===== src/rtl/mm_result_drain_pkg.sv =====
// Shared sizes and state encoding for the MM result drain.
package mm_result_drain_pkg;

  localparam int unsigned W       = 16;            // element width
  localparam int unsigned NWORDS  = 16;            // words per matrix (8 rows x 2 halves)
  localparam int unsigned WORD_W  = 4 * W;         // one word = 4 elements
  localparam int unsigned IDX_W   = $clog2(NWORDS);
  localparam int unsigned FRAME_W = 8;             // completed-matrix counter width

  typedef enum logic [0:0] {
    StIdle,
    StStream
  } state_e;

endpackage


===== src/rtl/mm_result_bank.sv =====
// Snapshot register file: all words written together on load, one registered read port.
module mm_result_bank
  import mm_result_drain_pkg::*;
(
  input  logic                     clock,
  input  logic                     reset,
  input  logic                     load,
  input  logic [NWORDS*WORD_W-1:0] wr_data,
  input  logic [IDX_W-1:0]         rd_idx,
  output logic [WORD_W-1:0]        rd_data
);

  logic [WORD_W-1:0] mem_q [NWORDS];
  logic [WORD_W-1:0] rd_q;

  // Capture the whole matrix in one edge; contents need no reset.
  always_ff @(posedge clock) begin
    if (load) begin
      for (int k = 0; k < int'(NWORDS); k++) begin
        mem_q[k] <= wr_data[k*WORD_W +: WORD_W];
      end
    end
  end

  // Registered read of the next index; on a load word 0 bypasses the bank so the
  // first beat is ready one cycle after capture.
  always_ff @(posedge clock) begin
    if (reset) begin
      rd_q <= '0;
    end else if (load) begin
      rd_q <= wr_data[WORD_W-1:0];
    end else begin
      rd_q <= mem_q[rd_idx];
    end
  end

  assign rd_data = rd_q;

endmodule


===== src/rtl/mm_result_drain.sv =====
// Takes one finished 8x8 result matrix, snapshots it, and streams it row-major as 16 words.
module mm_result_drain
  import mm_result_drain_pkg::*;
(
  input  logic                     clock,
  input  logic                     reset,
  input  logic                     res_valid,
  output logic                     res_ready,
  input  logic [NWORDS*WORD_W-1:0] res_data,
  output logic                     out_valid,
  input  logic                     out_ready,
  output logic [WORD_W-1:0]        out_data,
  output logic [IDX_W-1:0]         out_idx,
  output logic                     out_last,
  output logic                     busy,
  output logic [FRAME_W-1:0]       frames
);

  localparam logic [IDX_W-1:0] LastIdx = IDX_W'(NWORDS - 1);

  state_e             state_q, state_d;
  logic [IDX_W-1:0]   idx_q, idx_d;
  logic [FRAME_W-1:0] frames_q, frames_d;

  logic beat_fire;
  logic final_fire;
  logic load;

  // State, beat index and frame counter registers.
  always_ff @(posedge clock) begin
    if (reset) begin
      state_q  <= StIdle;
      idx_q    <= '0;
      frames_q <= '0;
    end else begin
      state_q  <= state_d;
      idx_q    <= idx_d;
      frames_q <= frames_d;
    end
  end

  // Next state: advance on accepted beats; the final beat may immediately reload.
  always_comb begin
    state_d  = state_q;
    idx_d    = idx_q;
    frames_d = frames_q;
    unique case (state_q)
      StIdle: begin
        if (load) begin
          state_d = StStream;
          idx_d   = '0;
        end
      end
      StStream: begin
        if (final_fire) begin
          frames_d = frames_q + 1'b1;
          idx_d    = '0;
          state_d  = load ? StStream : StIdle;
        end else if (beat_fire) begin
          idx_d = idx_q + 1'b1;
        end
      end
      default: begin
        state_d = StIdle;
        idx_d   = '0;
      end
    endcase
  end

  // Handshake outputs; res_ready opens combinationally on the accepted final beat so a
  // waiting matrix follows with no bubble.
  always_comb begin
    out_valid  = (state_q == StStream);
    out_last   = out_valid && (idx_q == LastIdx);
    beat_fire  = out_valid && out_ready;
    final_fire = beat_fire && out_last;
    res_ready  = (state_q == StIdle) || final_fire;
    load       = res_valid && res_ready;
    busy       = (state_q != StIdle);
    out_idx    = idx_q;
  end

  assign frames = frames_q;

  mm_result_bank u_bank (
    .clock   (clock),
    .reset   (reset),
    .load    (load),
    .wr_data (res_data),
    .rd_idx  (idx_d),
    .rd_data (out_data)
  );

endmodule


===== config.mk =====
export PLATFORM = ihp-sg13g2
export DESIGN_NAME = mm_result_drain
export DESIGN_NICKNAME = d
export VERILOG_FILES = /design/src/rtl/mm_result_drain_pkg.sv /design/src/rtl/mm_result_bank.sv /design/src/rtl/mm_result_drain.sv
export SDC_FILE = /design/constraint.sdc
export NUM_CORES = 1
export LEC_CHECK = 0
export BUFFER_PORTS_ARGS = -buffer_cell sg13g2_buf_2
export CORE_ASPECT_RATIO = 0.7
export CORE_MARGIN = 20
export CORE_UTILIZATION = 46
export CTS_CLUSTER_SIZE = 4
export DETAILED_ROUTE_END_ITERATION = 12
export PLACE_DENSITY = 0.67
export SETUP_SLACK_MARGIN = 0.2
export SLEW_MARGIN = 20
export SYNTH_ARGS = -nofsm -noshare
export SYNTH_HDL_FRONTEND = slang
export SYNTH_SLANG_ARGS = --single-unit

===== constraint.sdc =====
create_clock -name clock -period 2.17 [get_ports clock]
set_clock_uncertainty 0.05 [all_clocks]
set_input_delay 0.217 -clock clock [delete_from_list [all_inputs] [get_ports clock]]
set_output_delay 0.217 -clock clock [all_outputs]
set_load 0.005 [all_outputs]

**Word level (Yosys, flattened, before mapping)**

Memories as Yosys holds them, arrays and structs flattened. A register that Yosys moved wholly into a read port is not among the register bits.
Cells that the tools add are included.
Widths: inputs -> output; s select.

- $add $sub $neg: 2
- Equality and inequality tests: 1
- Mux-type cells: 8
- Bitwise logic cells: 1
- Reductions and logical operators: 6

Operator list:

| cell | count |
|---|---|
| $mux 4 | 3 |
| $add 8x1->8 const B | 1 |
| $pmux 4 s2 | 1 |
| $add 4x1->4 const B | 1 |
| $eq 4x4->1 const B | 1 |
| $logic_and 1x1->1 | 4 |
| $mux 1 | 3 |
| $pmux 1 s2 | 1 |
| $reduce_and 2->1 | 1 |
| $logic_or 1x1->1 | 1 |
| $not 1->1 | 1 |

- Bits in registers: 13
- RAM bits: 1024
- Bits of input ports: 1028
- Output and inout port bits: 80
- Logic and storage cells: 22
- Memories: 1

Memories:

| memory | words | width | read ports | clocked after Yosys merged registers in | wr ports | line | source |
|---|---|---|---|---|---|---|---|
| u_bank.mem_q | 16 | 64 | 1 | 1 | 16 | mm_result_bank.sv:13 | `logic [WORD_W-1:0] mem_q [NWORDS];` |

**Depth between registers and ports, before layout**

Gate-level depths: netlist of the first run.

- Word-level depth: 8
- Gate-level depth with buffers: 14
- Mapped depth without buffers: 7

**Cells and area by module**

From an unflattened synthesis of the first run, not the netlist that was laid out.

- Cell total of the unflattened synthesis: 3392
- Area, all modules: 92138.3 µm²

Modules (own cells, without submodules):

| module | times used | cells an instance | area an instance (µm²) |
|---|---|---|---|
| mm_result_bank | 1 | 3312 | 90880.9 |
| mm_result_drain | 1 | 80 | 1257.3 |

**Least setup slack after synthesis of the first run**

Ideal clock, no wire load.

- Path type: reg2reg
- From: register state_q (netlist: busy)
- To: register u_bank.rd_q[49] (netlist: u_bank.rd_data[49]) (read register of u_bank.mem_q)
- Setup time: 0.121 ns
- Arrival time: 1.307 ns
- Required time: 1.999 ns
- Slack: 0.692 ns
- Cell stages (with the launch flop): 13
- Buffers on the path: 5
- Clock period less this slack: 1.478 ns
- Path through: dfrbpq_1 -> buf_8 -> buf_8 -> and3_1 -> a22oi_1 -> and2_1 -> buf_8 -> buf_8 -> buf_8 -> o21ai_1 -> a21o_1 -> a221oi_1 -> or3_1

- Longest elaborated chain between the ends: 6
- Elaborated cells between the ends (all ways): 10
- Classes of those cells: 4 x mux; 1 x bitwise; 5 x reduce/logical

RTL lines:

| what | line | source |
|---|---|---|
| from (decl) | mm_result_drain.sv:21 | `state_e state_q, state_d;` |
| from (signal assigned) | mm_result_drain.sv:32 | `state_q <= StIdle;` |
| from (signal assigned) | mm_result_drain.sv:36 | `state_q <= state_d;` |
| $logic_and 1x1->1, on equally long branches | mm_result_drain.sv:75, mm_result_drain.sv:74 |  |
| $logic_and 1x1->1 | mm_result_drain.sv:76 | `final_fire = beat_fire && out_last;` |
| $logic_or 1x1->1 | mm_result_drain.sv:77 | `res_ready = (state_q == StIdle) \|\| final_fire;` |
| $logic_and 1x1->1 | mm_result_drain.sv:78 | `load = res_valid && res_ready;` |
| $mux 4 | mm_result_drain.sv:49 | `if (load) begin` |
| $pmux 4 s2 * | mm_result_drain.sv:47 | `unique case (state_q)` |
| to (decl) | mm_result_bank.sv:14 | `logic [WORD_W-1:0] rd_q;` |

Every way passes the cells marked *; elsewhere a longest branch is shown, timed or not.
A chain may end at the register's enable or synchronous reset.

**Worst setup path after layout of the first run**

- From: register state_q (netlist: busy)
- To: register u_bank.rd_q[63] (netlist: u_bank.rd_data[63]) (read register of u_bank.mem_q)

Same word-level chain as after synthesis.

==> results.toml, run 1 <==
[global_route]
grt_pass1_vias = 62700
grtUsageTotal = 0.188
grt_max_degree = 17
antenna_found_initial = 21
grt_overflow = 0
grt_pass1_wl_um = 568000

[worst_setup_path]
path_class = "register to register"
crit_path_end_kind = "register"
cp.arrival_ns = 2.57
crit_path_start = "busy"
timing.rr.start = "busy"
worst-path-max-fanout = 7
start_kind = "register"
required_ns = 2.44

[final_layout]
layout.nets = 10900
finalInstanceArea_mm2 = 0.166
drive_gt1_frac = 0.220
fin_cells = 9897
regArea_mm2 = 0.0539
area_growth_pct = 55.1
n_fill_cell = 8728
multi_input_area_mm2 = 0.0446

[floorplanning]
tap_cells = 0
start_util = 0.468
die_area_mm2 = 0.273
die_y_um = 443
io_pins = 1108
dieWidth_um = 616
core_area_mm2 = 0.228
row_count = 105

[hold_path]
min_from = "u_bank.mem_q[5][43]"
hold_class = "register to register"

[place]
io_buffers = 1107
gp_congestion = 0.609
dpl_cell_area_mm2 = 0.127
place_inst = 8351
hpwlAfterDp_um = 289000
place_ws_ns = -0.362

[sta]
min_period_ns = 2.31
final_hold_viol_count = 0
slew_headroom = 0.691
rsz0062_at_grt = "yes"
drv_fanout = 1
fmaxAchievable_mhz = 434
worstMarginPinSlew_ns = 0.774
setup_violations = 6
fin_crit_sh = 1.06
drv_slew = 0
setup_ws_ns = -0.135
fin_tns_setup_ns = -0.306

[pwr]
p_leak_uw = 5.82
swShare = 0.207
clockPowerShare = 0.468
combPwrFrac = 0.124
p_switching_uw = 16300
max-vdd-ir-drop_uv = 12300
power_uw = 78800
p_seq_frac = 0.409
p_per_area_mw_per_mm2 = 476
power.internal_uw = 62500

[synthesis]
synthFlopType = "dfrbpq_1"
netlist_area_mm2 = 0.107
synth.distinct_cells = 33
syn_inst = 5668
seq_area_frac_synth = 0.505
yosys_warnings = 1
ys_seq_elements = 1101
avgSynthCellArea_um2 = 18.8

[drt]
drtPass1Iterations = 5
wl_per_cell_um = 42.4
postRouteWirelength_um = 420000
num_vias = 65800
drc = 0
drt_iter0_markers = 7383
via_per_inst = 6.65
ant_nets = 0

[clocking]
cts.clk_slew.worst_paths_ns = 0.02
tritoncts = "done"
clock_path_buffers = 4
cts_sinks = 1101
cts_buffers = 357
clkLatencyLatePin_ns = 0.46
cts_max_level = 6
root_buffer = "buf_16"

[flow_run]
maxCapViolations = 0

[status]
violations = "fanout limit, setup timing"
status = "finished with violations"
==> critical path, stage by stage, from the launching register on <==
cell,delay (ns)
dfrbpq_2,0.26
buf_8,0.11
and4_1,0.18
and2_2,0.13
xnor2_1,0.11
nand4_1,0.20
buf_4,0.16
buf_16,0.10
buf_16,0.07
o21ai_1,0.59
or3_1,0.21
==> metal layers <==
layer | GRT usage | routed length (um) | vias to the layer above
Metal5 | 0.00222 | 3060 | -
Metal4 | 0.0482 | 54500 | 231
Metal3 | 0.281 | 172000 | 5366
Metal2 | 0.440 | 190000 | 31400
Metal1 | - | - | 28800
==> cells in the mapped netlist, types with 6 or more instances <==
| master | count | share of area |
|---|---|---|
| mux2_1 | 860 | 0.15 |
| nand2b_1 | 132 | 0.011 |
| buf_1 | 67 | 0.0046 |
| a221oi_1 | 297 | 0.040 |
| nor4_1 | 13 | 0.0013 |
| inv_1 | 188 | 0.0096 |
| buf_8 | 99 | 0.022 |
| or3_1 | 56 | 0.0067 |
| and2_1 | 117 | 0.0099 |
| buf_2 | 191 | 0.016 |
| nand3_1 | 25 | 0.0021 |
| o21ai_1 | 1055 | 0.090 |
| a21o_1 | 56 | 0.0067 |
| a22oi_1 | 137 | 0.014 |
| dfrbpq_1 | 1101 | 0.50 |
| buf_4 | 204 | 0.028 |
| a21oi_1 | 472 | 0.040 |
| xor2_1 | 6 | 0.00082 |
| nor2_1 | 76 | 0.0052 |
| nand2_1 | 277 | 0.019 |
| or2_1 | 124 | 0.011 |
| nor3_1 | 86 | 0.0073 |
==> stage by stage <==
| step | util | hold WS, ns |
|---|---|---|
| after floorplan | - | 0.230 |
| after global placement | 0.556 | 0.241 |
| after detailed placement | 0.556 | 0.245 |
| after CTS | 0.716 | 0.129 |
| after global routing | 0.725 | 0.157 |
| final | 0.725 | 0.258 |
==> sequential cells by signal (all words and copies together) (netlist names) <==
name            flops
frames              8
busy                1
out_idx             4
u_bank.mem_q     1024
u_bank.rd_data     64
==> power by group through the flow <==
stage	Sequential (uW)	Clock (uW)	Combinational, uW
2_1_floorplan	31500	0	4990
3_3_place_gp	32100	0	7230
3_5_place_dp	32200	0	7380
4_1_cts	32100	36100	8860
5_1_grt	32400	37600	10300
6_report	32200	36900	9760
==> repair_timing <==
item | CTS | global route
pin swaps | 60 | 169
gates resized for setup | 181 | 282
setup endpoints to repair | 81 | 318
setup buffers | 48 | 65
hold endpoints to repair | 1071 | 0
hold buffers | 1025 | 0
==> layout make-up <==
cell class,instances,area share
flip-flops and latches,1101,0.326
inverters,189,0.00630
repair buffers,3284,0.241
tie cells,1101,0.0482
multi-input cells,3814,0.269
clock buffers,401,0.110
diodes,5,0.000164
clock inverters,2,0.0000766
==> final timing paths <==
check / endpoint / slack, ns / cells past startpoint
worst max register to register: u_bank.rd_data[63] / -0.14 / 10
worst min-delay path: u_bank.mem_q[5][43] / 0.26 / 2
worst min register to register: u_bank.mem_q[5][43] / 0.26 / 2
worst max-delay path: u_bank.rd_data[63] / -0.14 / 10
==> logic make-up (layout without fill, tap and decap cells) <==
kind of cell,Yosys count,in the layout,share of synthesized area
compound gates,2019,2019,0.191
flops,1101,1101,0.505
simple gates,926,926,0.0760
mux,860,860,0.146
buf+inv,752,3876,0.0809
xor+xnor,9,9,0.00122
other cells,1,1106,0.0000679
==> cell usage in the layout (no fill, tap or decap), drive strengths merged <==
cell type    Yosys  final
nor2            76     76
o21ai         1055   1055
antennanp        0      5
dfrbpq        1101   1101
nand2b         132    132
xnor2            3      3
xor2             6      6
mux2           860    860
a21o            56     56
nor4            18     18
nor2b            2      2
nand2          277    277
inv            189    191
and4             2      2
a221oi         297    297
a22oi          137    137
a21oi          474    474
nor3            91     91
or2            124    124
and2           117    117
tiehi            1   1101
and3             3      3
buf            563   2660
dlygate4sd3      0   1025
or3             56     56
nand4            3      3
nand3           25     25
(Power assumes the default switching activity.)
==> inputs of run 2 (changes only) <==
Settings changed: SKIP_CTS_REPAIR_TIMING set to 1.
==> run 2 against run 1 <==
  * The flow still finishes with violations (fanout limit, setup timing)
  * Global-route usage is 3.0 points lower
  * Critical path depth increased by 2
  * Worst setup slack worse by 0.021 ns
  * Cell count decreased by 0.37%
  * Flip-flop and latch count unchanged
  * Critical path type unchanged
==> results.toml, run 2 (synthesis gave the netlist of run 1 again) <==
[clocking]
cts_sinks = 1101
root_buffer = "buf_16"
clkLatencyLatePin_ns = 0.45
tritoncts = "done"
clock_path_buffers = 4
cts_buffers = 357
cts.clk_slew.worst_paths_ns = 0.02
cts_max_level = 6

[hold_path]
hold_class = "primary input to register"
min_from = "reset"
whs_endpoint = "u_bank.rd_data[62]"
holdPathStages = 4

[sta]
fin_crit_sh = 1.07
final_hold_viol_count = 0
slew_headroom = 0.692
fin_tns_setup_ns = -0.238
worstMarginPinSlew_ns = 0.773
drv_slew = 0
whs_ns = 0.0815
min_period_ns = 2.33
fmaxAchievable_mhz = 430
setup_violations = 5
rsz0062_at_grt = "yes"
setup_ws_ns = -0.156
drv_fanout = 1

[drt]
num_vias = 65500
ant_nets = 0
postRouteWirelength_um = 415000
wl_per_cell_um = 42.0
drc = 0
drt_iter0_markers = 6897
via_per_inst = 6.64
drtPass1Iterations = 6

[global_route]
grtUsageTotal = 0.158
antenna_found_initial = 20
grt_overflow = 0
grt_pass1_wl_um = 479000
grt_pass1_vias = 55300
grt_max_degree = 17

[pwr]
clockPowerShare = 0.469
power_uw = 78600
p_leak_uw = 5.85
combPwrFrac = 0.122
max-vdd-ir-drop_uv = 12800
p_switching_uw = 16200
power.internal_uw = 62400
p_per_area_mw_per_mm2 = 478
swShare = 0.206
p_seq_frac = 0.410

[flow_run]
maxCapViolations = 0

[worst_setup_path]
regToRegSetupSlack_ns = -0.16
worst-path-max-fanout = 8
regToRegEndpoint = "u_bank.rd_data[63]"
critPathMaxStageDelay_ns = 0.60
cp.arrival_ns = 2.59
cp_num_cells = 12
path_delay_family = "compound AO/OA/AOI/OAI gates"
timing.rr.start = "busy"
crit_chain = "buf_8, inv_8, buf_8, buf_8, buf_8, buf_8, buf_4, a221oi_1, o21ai_1, and2_1, o21ai_1, or3_1"
crit_top_cell = "buf_8"
path_class = "register to register"
crit_path_end_kind = "register"
required_ns = 2.43
critical_path_buf_inv_count = 7
worst_r2r_path_depth = 12
start_kind = "register"
critical-path-slowest-cell = "o21ai_1"

[final_layout]
final_cell_mix = "1389 x buf_2, 1101 x tiehi, 1098 x dfrbpq_1"
final_common_cell = "buf_2"
largest_reg_flops = 1024
area_growth_pct = 53.9
layout.nets = 10800
finish.utilization = 0.720
fin_cells = 9860
drive_gt1_frac = 0.211
regMostFlops = "u_bank.mem_q"

[place]
hpwlAfterDp_um = 289000
gp_congestion = 0.609
place_inst = 8351
io_buffers = 1107

[floorplanning]
core_area_mm2 = 0.228
tap_cells = 0
row_count = 105
start_util = 0.468
dieWidth_um = 616
io_pins = 1108
die_area_mm2 = 0.273
die_y_um = 443

[status]
status = "finished with violations"
violations = "fanout limit, setup timing"
## run 2: cell types whose count changed in the layout (fill, tap and decap cells not counted), sizes merged
cell / previous run / this run
dlygate4sd3: 1025 / 1024
antennanp: 5 / 9
buf: 2660 / 2620
## run 2: how the worst max path moves through the flow
stage | end | start | slack, ns
floorplan | u_bank.rd_data[49] | busy | 0.69
global placement | u_bank.rd_data[63] | busy | -0.32
detailed placement | u_bank.rd_data[63] | out_idx[1] | -0.36
CTS | u_bank.rd_data[63] | out_idx[1] | -0.38
global route | u_bank.rd_data[63] | out_idx[0] | -0.17
finish | u_bank.rd_data[63] | busy | -0.16
## run 2: per-stage QoR
stage | instance area [um2] | worst slack, ns
after CTS | 145000 | -0.385
after global routing | 164000 | -0.167
after detailed placement | 127000 | -0.362
after global placement | 127000 | -0.320
final | 164000 | -0.156
after floorplan | 115000 | 0.692
## run 2: power groups by stage
stage	Sequential, uW	Clock, uW	Combinational (uW)
2_1_floorplan	31500	0	4990
4_1_cts	32100	36100	7490
6_report	32200	36800	9550
3_5_place_dp	32200	0	7380
3_3_place_gp	32100	0	7230
5_1_grt	32400	37500	10100
## run 2: cell type report
cell class	count	area [um2]
Multi-Input combinational cell	3814	44500
Clock inverter	2	12.7
Antenna cell	9	49.0
Sequential cell	1101	53900
Clock buffer	401	18200
Fill cell	8868	64000
Tie cell	1101	7990
Inverter	189	1040
Timing Repair Buffer	3243	38700
## run 2: worst reg2reg max path, stage delays in order (launching register included)
cell	delay [ns]
dfrbpq_2	0.24
buf_8	0.11
inv_8	0.04
buf_8	0.08
buf_8	0.09
buf_8	0.10
buf_8	0.09
buf_4	0.10
a221oi_1	0.24
o21ai_1	0.12
and2_1	0.09
o21ai_1	0.60
or3_1	0.25
## run 2: layer usage
| metal | routed length, um | global-route usage |
|---|---|---|
| Metal4 | 46900 | 0.0127 |
| Metal3 | 171000 | 0.270 |
| Metal2 | 194000 | 0.359 |
| Metal5 | 2430 | 0.000872 |
